`src/rtl/core_mem_arbiter_pkg.sv`:
```
// Shared widths, FSM states and grant encodings for the instruction/data memory arbiter.
package core_mem_arbiter_pkg;

    localparam int unsigned ADDR_BUS    = 32;
    localparam int unsigned DATA_BUS    = 32;
    localparam int unsigned MEM_SEL_BUS = 4;

    typedef enum logic {
        ARB_IDLE   = 1'b0,
        ARB_REPLAY = 1'b1
    } arb_state_e;

    typedef enum logic [1:0] {
        GRANT_NONE = 2'd0,
        GRANT_INST = 2'd1,
        GRANT_DATA = 2'd2
    } grant_e;

    typedef struct packed {
        logic                   en;
        logic [MEM_SEL_BUS-1:0] we;
        logic [ADDR_BUS-1:0]    addr;
        logic [DATA_BUS-1:0]    wdata;
    } mem_req_t;

endpackage

```
`src/rtl/core_mem_arbiter_if.sv`:
```
// Core instruction/data ports, unified memory port, stall and conflict counter.
interface core_mem_arbiter_if;
    import core_mem_arbiter_pkg::*;

    logic                   rom_en;
    logic [MEM_SEL_BUS-1:0] rom_write_en;
    logic [ADDR_BUS-1:0]    rom_addr;
    logic [DATA_BUS-1:0]    rom_write_data;
    logic [DATA_BUS-1:0]    rom_read_data;

    logic                   ram_en;
    logic [MEM_SEL_BUS-1:0] ram_write_en;
    logic [ADDR_BUS-1:0]    ram_addr;
    logic [DATA_BUS-1:0]    ram_write_data;
    logic [DATA_BUS-1:0]    ram_read_data;

    logic                   mem_en;
    logic [MEM_SEL_BUS-1:0] mem_write_en;
    logic [ADDR_BUS-1:0]    mem_addr;
    logic [DATA_BUS-1:0]    mem_write_data;
    logic [DATA_BUS-1:0]    mem_read_data;

    logic                   stall;
    logic [31:0]            conflict_cnt;

    modport slave (
        input  rom_en, rom_write_en, rom_addr, rom_write_data,
        output rom_read_data,
        input  ram_en, ram_write_en, ram_addr, ram_write_data,
        output ram_read_data,
        output mem_en, mem_write_en, mem_addr, mem_write_data,
        input  mem_read_data,
        output stall, conflict_cnt
    );

    modport master (
        output rom_en, rom_write_en, rom_addr, rom_write_data,
        input  rom_read_data,
        output ram_en, ram_write_en, ram_addr, ram_write_data,
        input  ram_read_data,
        input  mem_en, mem_write_en, mem_addr, mem_write_data,
        output mem_read_data,
        input  stall, conflict_cnt
    );

endinterface

```
`src/rtl/arb_read_hold.sv`:
```
// Per-port read return: live memory data in the cycle after a read grant, held copy otherwise.
module arb_read_hold
    import core_mem_arbiter_pkg::*;
(
    input  logic                clk,
    input  logic                rst,
    input  logic                i_sel,
    input  logic [DATA_BUS-1:0] i_mem_data,
    output logic [DATA_BUS-1:0] o_read_data
);

    logic [DATA_BUS-1:0] r_hold;

    always_ff @(posedge clk or negedge rst) begin
        if (!rst) begin
            r_hold <= '0;
        end else if (i_sel) begin
            r_hold <= i_mem_data;
        end
    end

    assign o_read_data = i_sel ? i_mem_data : r_hold;

endmodule

```
`src/rtl/core_mem_arbiter.sv`:
```
// Serializes core instruction and data accesses onto one single-ported synchronous memory.
module core_mem_arbiter
    import core_mem_arbiter_pkg::*;
#(
    parameter bit DATA_FIRST = 1'b1
) (
    input  logic                clk,
    input  logic                rst,
    core_mem_arbiter_if.slave   bus
);

    arb_state_e r_state;
    grant_e     r_last_grant;
    logic       r_last_rd;
    mem_req_t   r_pend;
    grant_e     r_pend_grant;
    logic [31:0] r_conflict_cnt;

    mem_req_t w_rom_req;
    mem_req_t w_ram_req;
    mem_req_t w_req;
    mem_req_t w_loser;
    grant_e   w_grant;
    grant_e   w_loser_grant;
    logic     w_conflict;
    logic     w_inst_sel;
    logic     w_data_sel;

    assign w_rom_req  = '{en: bus.rom_en, we: bus.rom_write_en, addr: bus.rom_addr, wdata: bus.rom_write_data};
    assign w_ram_req  = '{en: bus.ram_en, we: bus.ram_write_en, addr: bus.ram_addr, wdata: bus.ram_write_data};
    assign w_conflict = (r_state == ARB_IDLE) && bus.rom_en && bus.ram_en;

    always_comb begin
        w_req         = '0;
        w_grant       = GRANT_NONE;
        w_loser       = '0;
        w_loser_grant = GRANT_NONE;
        if (r_state == ARB_REPLAY) begin
            // Core still presents the already-accepted pair; only the pending request matters.
            w_req   = r_pend;
            w_grant = r_pend_grant;
        end else if (w_conflict) begin
            if (DATA_FIRST) begin
                w_req         = w_ram_req;
                w_grant       = GRANT_DATA;
                w_loser       = w_rom_req;
                w_loser_grant = GRANT_INST;
            end else begin
                w_req         = w_rom_req;
                w_grant       = GRANT_INST;
                w_loser       = w_ram_req;
                w_loser_grant = GRANT_DATA;
            end
        end else if (bus.ram_en) begin
            w_req   = w_ram_req;
            w_grant = GRANT_DATA;
        end else if (bus.rom_en) begin
            w_req   = w_rom_req;
            w_grant = GRANT_INST;
        end
    end

    // Gated by reset so memory and stall go quiet the instant reset asserts.
    assign bus.mem_en         = rst & w_req.en;
    assign bus.mem_write_en   = rst ? w_req.we    : '0;
    assign bus.mem_addr       = rst ? w_req.addr  : '0;
    assign bus.mem_write_data = rst ? w_req.wdata : '0;
    assign bus.stall          = rst & w_conflict;
    assign bus.conflict_cnt   = r_conflict_cnt;

    always_ff @(posedge clk or negedge rst) begin
        if (!rst) begin
            r_state        <= ARB_IDLE;
            r_last_grant   <= GRANT_NONE;
            r_last_rd      <= 1'b0;
            r_pend         <= '0;
            r_pend_grant   <= GRANT_NONE;
            r_conflict_cnt <= '0;
        end else begin
            r_last_grant <= w_grant;
            r_last_rd    <= (w_req.we == '0);
            case (r_state)
                ARB_IDLE: begin
                    if (w_conflict) begin
                        r_pend       <= w_loser;
                        r_pend_grant <= w_loser_grant;
                        r_state      <= ARB_REPLAY;
                        if (r_conflict_cnt != '1) begin
                            r_conflict_cnt <= r_conflict_cnt + 32'd1;
                        end
                    end
                end
                ARB_REPLAY: begin
                    r_pend       <= '0;
                    r_pend_grant <= GRANT_NONE;
                    r_state      <= ARB_IDLE;
                end
                default: r_state <= ARB_IDLE;
            endcase
        end
    end

    assign w_inst_sel = (r_last_grant == GRANT_INST) && r_last_rd;
    assign w_data_sel = (r_last_grant == GRANT_DATA) && r_last_rd;

    arb_read_hold u_inst_hold (
        .clk         (clk),
        .rst         (rst),
        .i_sel       (w_inst_sel),
        .i_mem_data  (bus.mem_read_data),
        .o_read_data (bus.rom_read_data)
    );

    arb_read_hold u_data_hold (
        .clk         (clk),
        .rst         (rst),
        .i_sel       (w_data_sel),
        .i_mem_data  (bus.mem_read_data),
        .o_read_data (bus.ram_read_data)
    );

endmodule

```
`src/flat_wrapper.sv`:
```
// flat-port wrapper written by rule: the top's interface ports become plain ports
module core_mem_arbiter_flat import core_mem_arbiter_pkg::*;
#(
    parameter bit DATA_FIRST = 1'b1
)
  (clk, rst, bus_rom_en, bus_rom_write_en, bus_rom_addr, bus_rom_write_data, bus_rom_read_data, bus_ram_en, bus_ram_write_en, bus_ram_addr, bus_ram_write_data, bus_ram_read_data, bus_mem_en, bus_mem_write_en, bus_mem_addr, bus_mem_write_data, bus_mem_read_data, bus_stall, bus_conflict_cnt);
  core_mem_arbiter_if bus_i ();
  input  logic clk;
  input  logic rst;
  input wire logic [$bits(bus_i.rom_en)-1:0] bus_rom_en;
  input wire logic [$bits(bus_i.rom_write_en)-1:0] bus_rom_write_en;
  input wire logic [$bits(bus_i.rom_addr)-1:0] bus_rom_addr;
  input wire logic [$bits(bus_i.rom_write_data)-1:0] bus_rom_write_data;
  output wire logic [$bits(bus_i.rom_read_data)-1:0] bus_rom_read_data;
  input wire logic [$bits(bus_i.ram_en)-1:0] bus_ram_en;
  input wire logic [$bits(bus_i.ram_write_en)-1:0] bus_ram_write_en;
  input wire logic [$bits(bus_i.ram_addr)-1:0] bus_ram_addr;
  input wire logic [$bits(bus_i.ram_write_data)-1:0] bus_ram_write_data;
  output wire logic [$bits(bus_i.ram_read_data)-1:0] bus_ram_read_data;
  output wire logic [$bits(bus_i.mem_en)-1:0] bus_mem_en;
  output wire logic [$bits(bus_i.mem_write_en)-1:0] bus_mem_write_en;
  output wire logic [$bits(bus_i.mem_addr)-1:0] bus_mem_addr;
  output wire logic [$bits(bus_i.mem_write_data)-1:0] bus_mem_write_data;
  input wire logic [$bits(bus_i.mem_read_data)-1:0] bus_mem_read_data;
  output wire logic [$bits(bus_i.stall)-1:0] bus_stall;
  output wire logic [$bits(bus_i.conflict_cnt)-1:0] bus_conflict_cnt;
  assign bus_i.rom_en = bus_rom_en;
  assign bus_i.rom_write_en = bus_rom_write_en;
  assign bus_i.rom_addr = bus_rom_addr;
  assign bus_i.rom_write_data = bus_rom_write_data;
  assign bus_rom_read_data = bus_i.rom_read_data;
  assign bus_i.ram_en = bus_ram_en;
  assign bus_i.ram_write_en = bus_ram_write_en;
  assign bus_i.ram_addr = bus_ram_addr;
  assign bus_i.ram_write_data = bus_ram_write_data;
  assign bus_ram_read_data = bus_i.ram_read_data;
  assign bus_mem_en = bus_i.mem_en;
  assign bus_mem_write_en = bus_i.mem_write_en;
  assign bus_mem_addr = bus_i.mem_addr;
  assign bus_mem_write_data = bus_i.mem_write_data;
  assign bus_i.mem_read_data = bus_mem_read_data;
  assign bus_stall = bus_i.stall;
  assign bus_conflict_cnt = bus_i.conflict_cnt;
  core_mem_arbiter #(.DATA_FIRST(DATA_FIRST)) u_core (.clk(clk), .rst(rst), .bus(bus_i));
endmodule
```
`config.mk`:
```
export PLATFORM = asap7
export DESIGN_NAME = core_mem_arbiter_flat
export DESIGN_NICKNAME = d
export VERILOG_FILES = /design/src/rtl/core_mem_arbiter_pkg.sv /design/src/rtl/core_mem_arbiter_if.sv /design/src/rtl/arb_read_hold.sv /design/src/rtl/core_mem_arbiter.sv /design/src/flat_wrapper.sv
export SDC_FILE = /design/constraint.sdc
export NUM_CORES = 1
export LEC_CHECK = 0
export ABC_AREA = 1
export BUFFER_PORTS_ARGS = -buffer_cell BUFx4_ASAP7_75t_R
export CORE_ASPECT_RATIO = 1.4
export CORE_MARGIN = 0.5
export CORE_UTILIZATION = 43
export CORNER = BC
export CTS_CLUSTER_DIAMETER = 5
export DETAILED_ROUTE_END_ITERATION = 7
export GPL_ROUTABILITY_DRIVEN = 0
export PLACE_DENSITY_LB_ADDON = 0.2
export SLEW_MARGIN = 15
export SYNTH_ARGS = -nofsm -noshare
export SYNTH_HDL_FRONTEND = slang
export SYNTH_SLANG_ARGS = --single-unit
```
`constraint.sdc`:
```
# times in ps, capacitances in fF
create_clock -name clk -period 380 [get_ports clk]
set_clock_uncertainty 10 [all_clocks]
set_input_delay 76 -clock clk [delete_from_list [all_inputs] [get_ports clk]]
set_output_delay 76 -clock clk [all_outputs]
set_load 0.5 [all_outputs]
```
Yosys cells after proc, flatten, opt, wreduce, memory -nomap -nowiden
Index checks and enable logic that the tools add are counted.
Storage, ports and cells
  flip-flop bits (word level): 171
  input port bits: 172
  output and inout bits: 166
  logic and storage cells: 44
Operators by class
  add/sub/neg operators: 1
  equality and inequality tests: 4
  muxes and demuxes: 19
  bitwise logic cells: 3
  reductions and logical operators: 6
Operator list (number)
  two-way mux 69 bit: 5
  one-hot mux 69 bit (2 select lines): 1
  two-way mux 32 bit: 4
  adder 32 x 1 -> 32 bit (second input constant): 1
  inequality test 32 bit (second input constant): 1
  two-way mux 2 bit: 4
  logical AND 1 bit: 4
  logical NOT 4 bit: 1
  two-way mux 4 bit: 1
  one-hot mux 2 bit (2 select lines): 1
  AND reduction 3 bit: 1
  bitwise AND 1 bit: 2
  equality test 2 x 1 -> 1 bit (second input constant): 1
  equality test 2 bit (second input constant): 1
  two-way mux 1 bit: 2
  inequality test 2 x 1 -> 1 bit (second input constant): 1
  one-hot mux 1 bit (2 select lines): 1
  inverter 1 bit: 1

Longest topological paths before layout
  depth in word-level cells: 6
  mapped depth: 10
  gate-level depth less buffers: 8

Modules after synthesis
A second synthesis with hierarchy kept.
Second synthesis, totals
  cell total of the unflattened synthesis: 1118
  area total of the unflattened synthesis: 153.163 µm²
By module, submodules not included
  core_mem_arbiter: times used 1, cells each 910, area each 111.843 µm²
  arb_read_hold: times used 2, cells each 104, area each 20.660 µm²

Least setup slack after synthesis
No wires, ideal clock.
  path kind: in2out
  from: input bus_rom_en
  to: output bus_mem_addr[0]
  data arrival time: 193.2 ps
  data required time: 294.0 ps
  path slack: 100.8 ps
  cell stages on the path: 6
  buffers on the path: 3
  cell sequence: BUFx2 -> AND3x1 -> BUFx2 -> BUFx2 -> AO21x1 -> AND2x2
On the way
  longest elaborated chain between the ends: 5
  elaborated cells on any way between the ends: 7
  those cells by class: mux (5); reduce/logical (2)
Ends and longest elaborated chain
  from (decl): RTL line flat_wrapper.sv:10  | input wire logic [$bits(bus_i.rom_en)-1:0] bus_rom_en;
  two-way mux 69 bit / logical AND 1 bit (equally long branches): RTL line core_mem_arbiter.sv:57, core_mem_arbiter.sv:31
  two-way mux 69 bit / logical AND 1 bit (equally long branches): RTL line core_mem_arbiter.sv:54, core_mem_arbiter.sv:31
  two-way mux 69 bit (*): RTL line core_mem_arbiter.sv:42  | end else if (w_conflict) begin
  two-way mux 69 bit (*): RTL line core_mem_arbiter.sv:38  | if (r_state == ARB_REPLAY) begin
  two-way mux 32 bit (*): RTL line core_mem_arbiter.sv:66  | assign bus.mem_addr = rst ? w_req.addr : '0;
  to (decl): RTL line flat_wrapper.sv:22  | output wire logic [$bits(bus_i.mem_addr)-1:0] bus_mem_addr;
Mark *: on every way between the ends. The rest lies on a longest branch, timed or not.

Final worst setup path
  from: register u_core.r_state
  to: output bus_mem_write_data[20]
On the way
  longest elaborated chain between the ends: 6
Ends and longest elaborated chain
  from (decl): RTL line core_mem_arbiter.sv:12  | arb_state_e r_state;
  from (signal assigned): RTL line core_mem_arbiter.sv:73  | r_state <= ARB_IDLE;
  from (signal assigned): RTL line core_mem_arbiter.sv:87  | r_state <= ARB_REPLAY;
  from (signal assigned): RTL line core_mem_arbiter.sv:96  | r_state <= ARB_IDLE;
  inverter 1 bit (no line)
  logical AND 1 bit (2 in series): RTL line core_mem_arbiter.sv:31  | assign w_conflict = (r_state == ARB_IDLE) && bus.rom_en && bus.ram_en;
  two-way mux 69 bit: RTL line core_mem_arbiter.sv:42
  two-way mux 69 bit (*): RTL line core_mem_arbiter.sv:38
  two-way mux 32 bit (*): RTL line core_mem_arbiter.sv:67  | assign bus.mem_write_data = rst ? w_req.wdata : '0;
  to (decl): RTL line flat_wrapper.sv:23  | output wire logic [$bits(bus_i.mem_write_data)-1:0] bus_mem_write_data;
Marks and branches as above.

==> flow_summary.ini <==
[global_route]
first_global_vias = 10490
grt_overflow = 0
grt_max_degree = 82
grtUsageTotal_pct = 11.41
grt_pass1_wl_um = 5359

[worst_setup_path]
cp_slowest_stage_delay_ps = 50
arrival_ps = 276
crit_buf_inv = 2
critPathSlowestCell = DFFASRHQNx1
crit_end = bus_mem_write_data[20]
crit_path_end_kind = primary output
crit_start = u_core.r_state
r2r_slack_ps = 100
r2r_end = u_core.bus.conflict_cnt[1]
cp.required_ps = 294
cp.depth = 6
r2r_start = u_core.bus.conflict_cnt[4]
crit_family = compound AO/OA/AOI/OAI gates
crit_path_start_kind = flip-flop
path_common_cell = AND2x2
r2r_cells = 8
cp_max_fo = 60
crit_chain = AND2x2 > BUFx3 > AO22x1 > AO21x1 > AND2x2 > BUFx4
critPathKind = flip-flop to primary output

[clocking]
htree_num_levels = 4
cts_hold_buf = 0
cts_resized = 0
cts_buffer_depth = 2
cts_root_buf = BUFx4
clock_sinks = 170
cts_tree = built
numCtsBuffers = 17
clock_latency_ps = 65
clkTransAtPathRegs_ps = 16

[synthesis]
synth.distinct_cells = 24
netlist_area_sq_um = 140.0
yosys_register_bits = 170
yosysWarnings = 1
ys.flop_type = DFFASRHQNx1
synthCells = 993
ys_seq_area_share_pct = 46.03
avgSynthCellArea_sq_um = 0.1410
async_flop_share_pct = 100.0

[power]
power.switching_uw = 691.0
switching_share_pct = 29.56
fin_total_pwr_uw = 2337
pwr-share-seq_pct = 37.5
leakage_uw = 0.09729
p_comb_share_pct = 37.5
internal_power_uw = 1646
ir_drop_uv = 5530
p_clk_share_pct = 25.0
power_density_nw_per_um2 = 12380

[routing]
first_pass_iters = 4
drc = 0
via_per_inst = 6.727
totalWireLength_um = 3388
drtIter0Drc = 235
num_vias = 11030
antenna_left = 0
wl_per_cell_um = 2.067

[die]
initial_utilization_pct = 43.81
rows = 78
die_area_sq_um = 363.1
io-pin-count = 338
die_w_um = 16.25
fp.dieH_um = 22.35
core-area_sq_um = 319.6

[final_layout]
layout_commonest_cell = BUFx4
fin_nets = 1642
diodes = 0
fillCellCount = 1729
fin_util_pct = 59.06
final_layout_size_suffix_gt1_share_pct = 38.23
mostFrequentLayoutCells = BUFx4, DFFASRHQNx1, TIEHIx1, NAND2x1, INVx1
syn_to_final_growth_pct = 34.82

[sta]
fin_crit_sh_pct = 95.18
slew_headroom_pct = 59.44
setup_slack_ps = 18.31
setup_viol_count_final = 0
worst_pin_slew_ps = 129.8
fmax_ghz = 2.765
rsz0062_at_grt = false
final-max-slew-violation-count = 0
fin_setup_tns_ps = 0
finalHoldViolations = 0
min_period_ps = 361.7

[placed_design]
post-dp-hpwl_um = 2572
pre_cts_ws_ps = 55.68
port_buffers = 337

[worst_hold_path]
hp-class = input pin to asynchronous set/reset pin

[run_status]
status = complete, no violations

[run]
cap_violations = 0
[power by group through the flow]
stage	sequential (uW)	clock, uW	combinational [uW]
floorplan	878	0	496
global placement	889	0	873
detailed placement	890	0	879
CTS	877	593	881
global route	883	613	918
finish	876	585	876
[repair_timing]
| action | CTS | global route |
|---|---|---|
| setup endpoints to repair | 0 | 5 |
| hold endpoints to repair | 0 | 0 |
| setup buffers | 0 | 2 |
[kinds of logic after synthesis]
family / share of synthesized area, %
buf+inv: 7.717
simple gates: 19.84
compound gates: 23.52
xor+xnor: 2.864
flops: 46.03
other cells: 0.03124
[layer usage]
metal | routed length, um | global-route usage (%)
M7 | 0 | 0
M6 | 0 | 0
M3 | 1656 | 22.40
M2 | 1175 | 25.25
M5 | 188 | 4.735
M4 | 368 | 4.042
[area by class of cell]
| type | instances | area [sq um] | share of cell area (%) |
|---|---|---|---|
| multi-input combinational | 628 | 64.74 | 34.30 |
| sequential | 170 | 64.44 | 34.14 |
| timing repair buffer | 361 | 37.02 | 19.61 |
| tie | 170 | 7.436 | 3.940 |
| inverter | 122 | 5.336 | 2.827 |
| tap | 156 | 4.549 | 2.410 |
| clock buffer | 21 | 3.980 | 2.109 |
| clock inverter | 11 | 1.239 | 0.6566 |
[metrics by stage]
step                      hold WS, ps  area, sq um  cells
after floorplan                 28.78        147.4   1162
after CTS                       6.705        188.6   1637
after global routing            2.184        188.7   1639
final                           5.217        188.7   1639
after global placement          31.35        183.3   1605
after detailed placement        30.83        183.3   1605
[worst min-delay path by stage]
stage                                              to  depth (start not counted)                   startpoint  slack [ps]
final                     u_core.bus.conflict_cnt[10]                          1                          rst           5
after floorplan           u_core.bus.conflict_cnt[31]                          1  u_core.bus.conflict_cnt[31]          29
after global placement    u_core.bus.conflict_cnt[31]                          1  u_core.bus.conflict_cnt[31]          31
after global routing      u_core.bus.conflict_cnt[10]                          1                          rst           2
after detailed placement  u_core.bus.conflict_cnt[31]                          1  u_core.bus.conflict_cnt[31]          31
after CTS                 u_core.bus.conflict_cnt[10]                          1                          rst           7
[Yosys cell counts (4+ instances only)]
cell         number  share of area, %
AO22x1           64               6.0
DFFASRHQNx1     170                46
OA21x2           70               5.1
XOR2x2           25               2.9
BUFx2            65               3.4
OAI21x1          20               1.7
NAND3x1           7              0.80
AOI21x1           5              0.42
AND2x2           71               4.4
NOR3x1            4              0.46
INVx1           122               3.8
NOR2x1           72               4.5
NAND2x1         132               8.2
AOI22x1           4              0.42
AO32x1           68               5.7
AND3x1            8              0.50
BUFx3             5              0.31
AO21x1           68               4.2
[sequential cells by signal, indices dropped and copies added (netlist names)]
| signal | flops |
|---|---|
| u_core.bus.conflict_cnt | 32 |
| u_core.r_last_grant | 2 |
| u_core.r_last_rd | 1 |
| u_core.r_pend | 69 |
| u_core.r_pend_grant | 1 |
| u_core.r_state | 1 |
| u_core.u_data_hold.r_hold | 32 |
| u_core.u_inst_hold.r_hold | 32 |
Note: power is estimated with default switching activity, not from simulation.
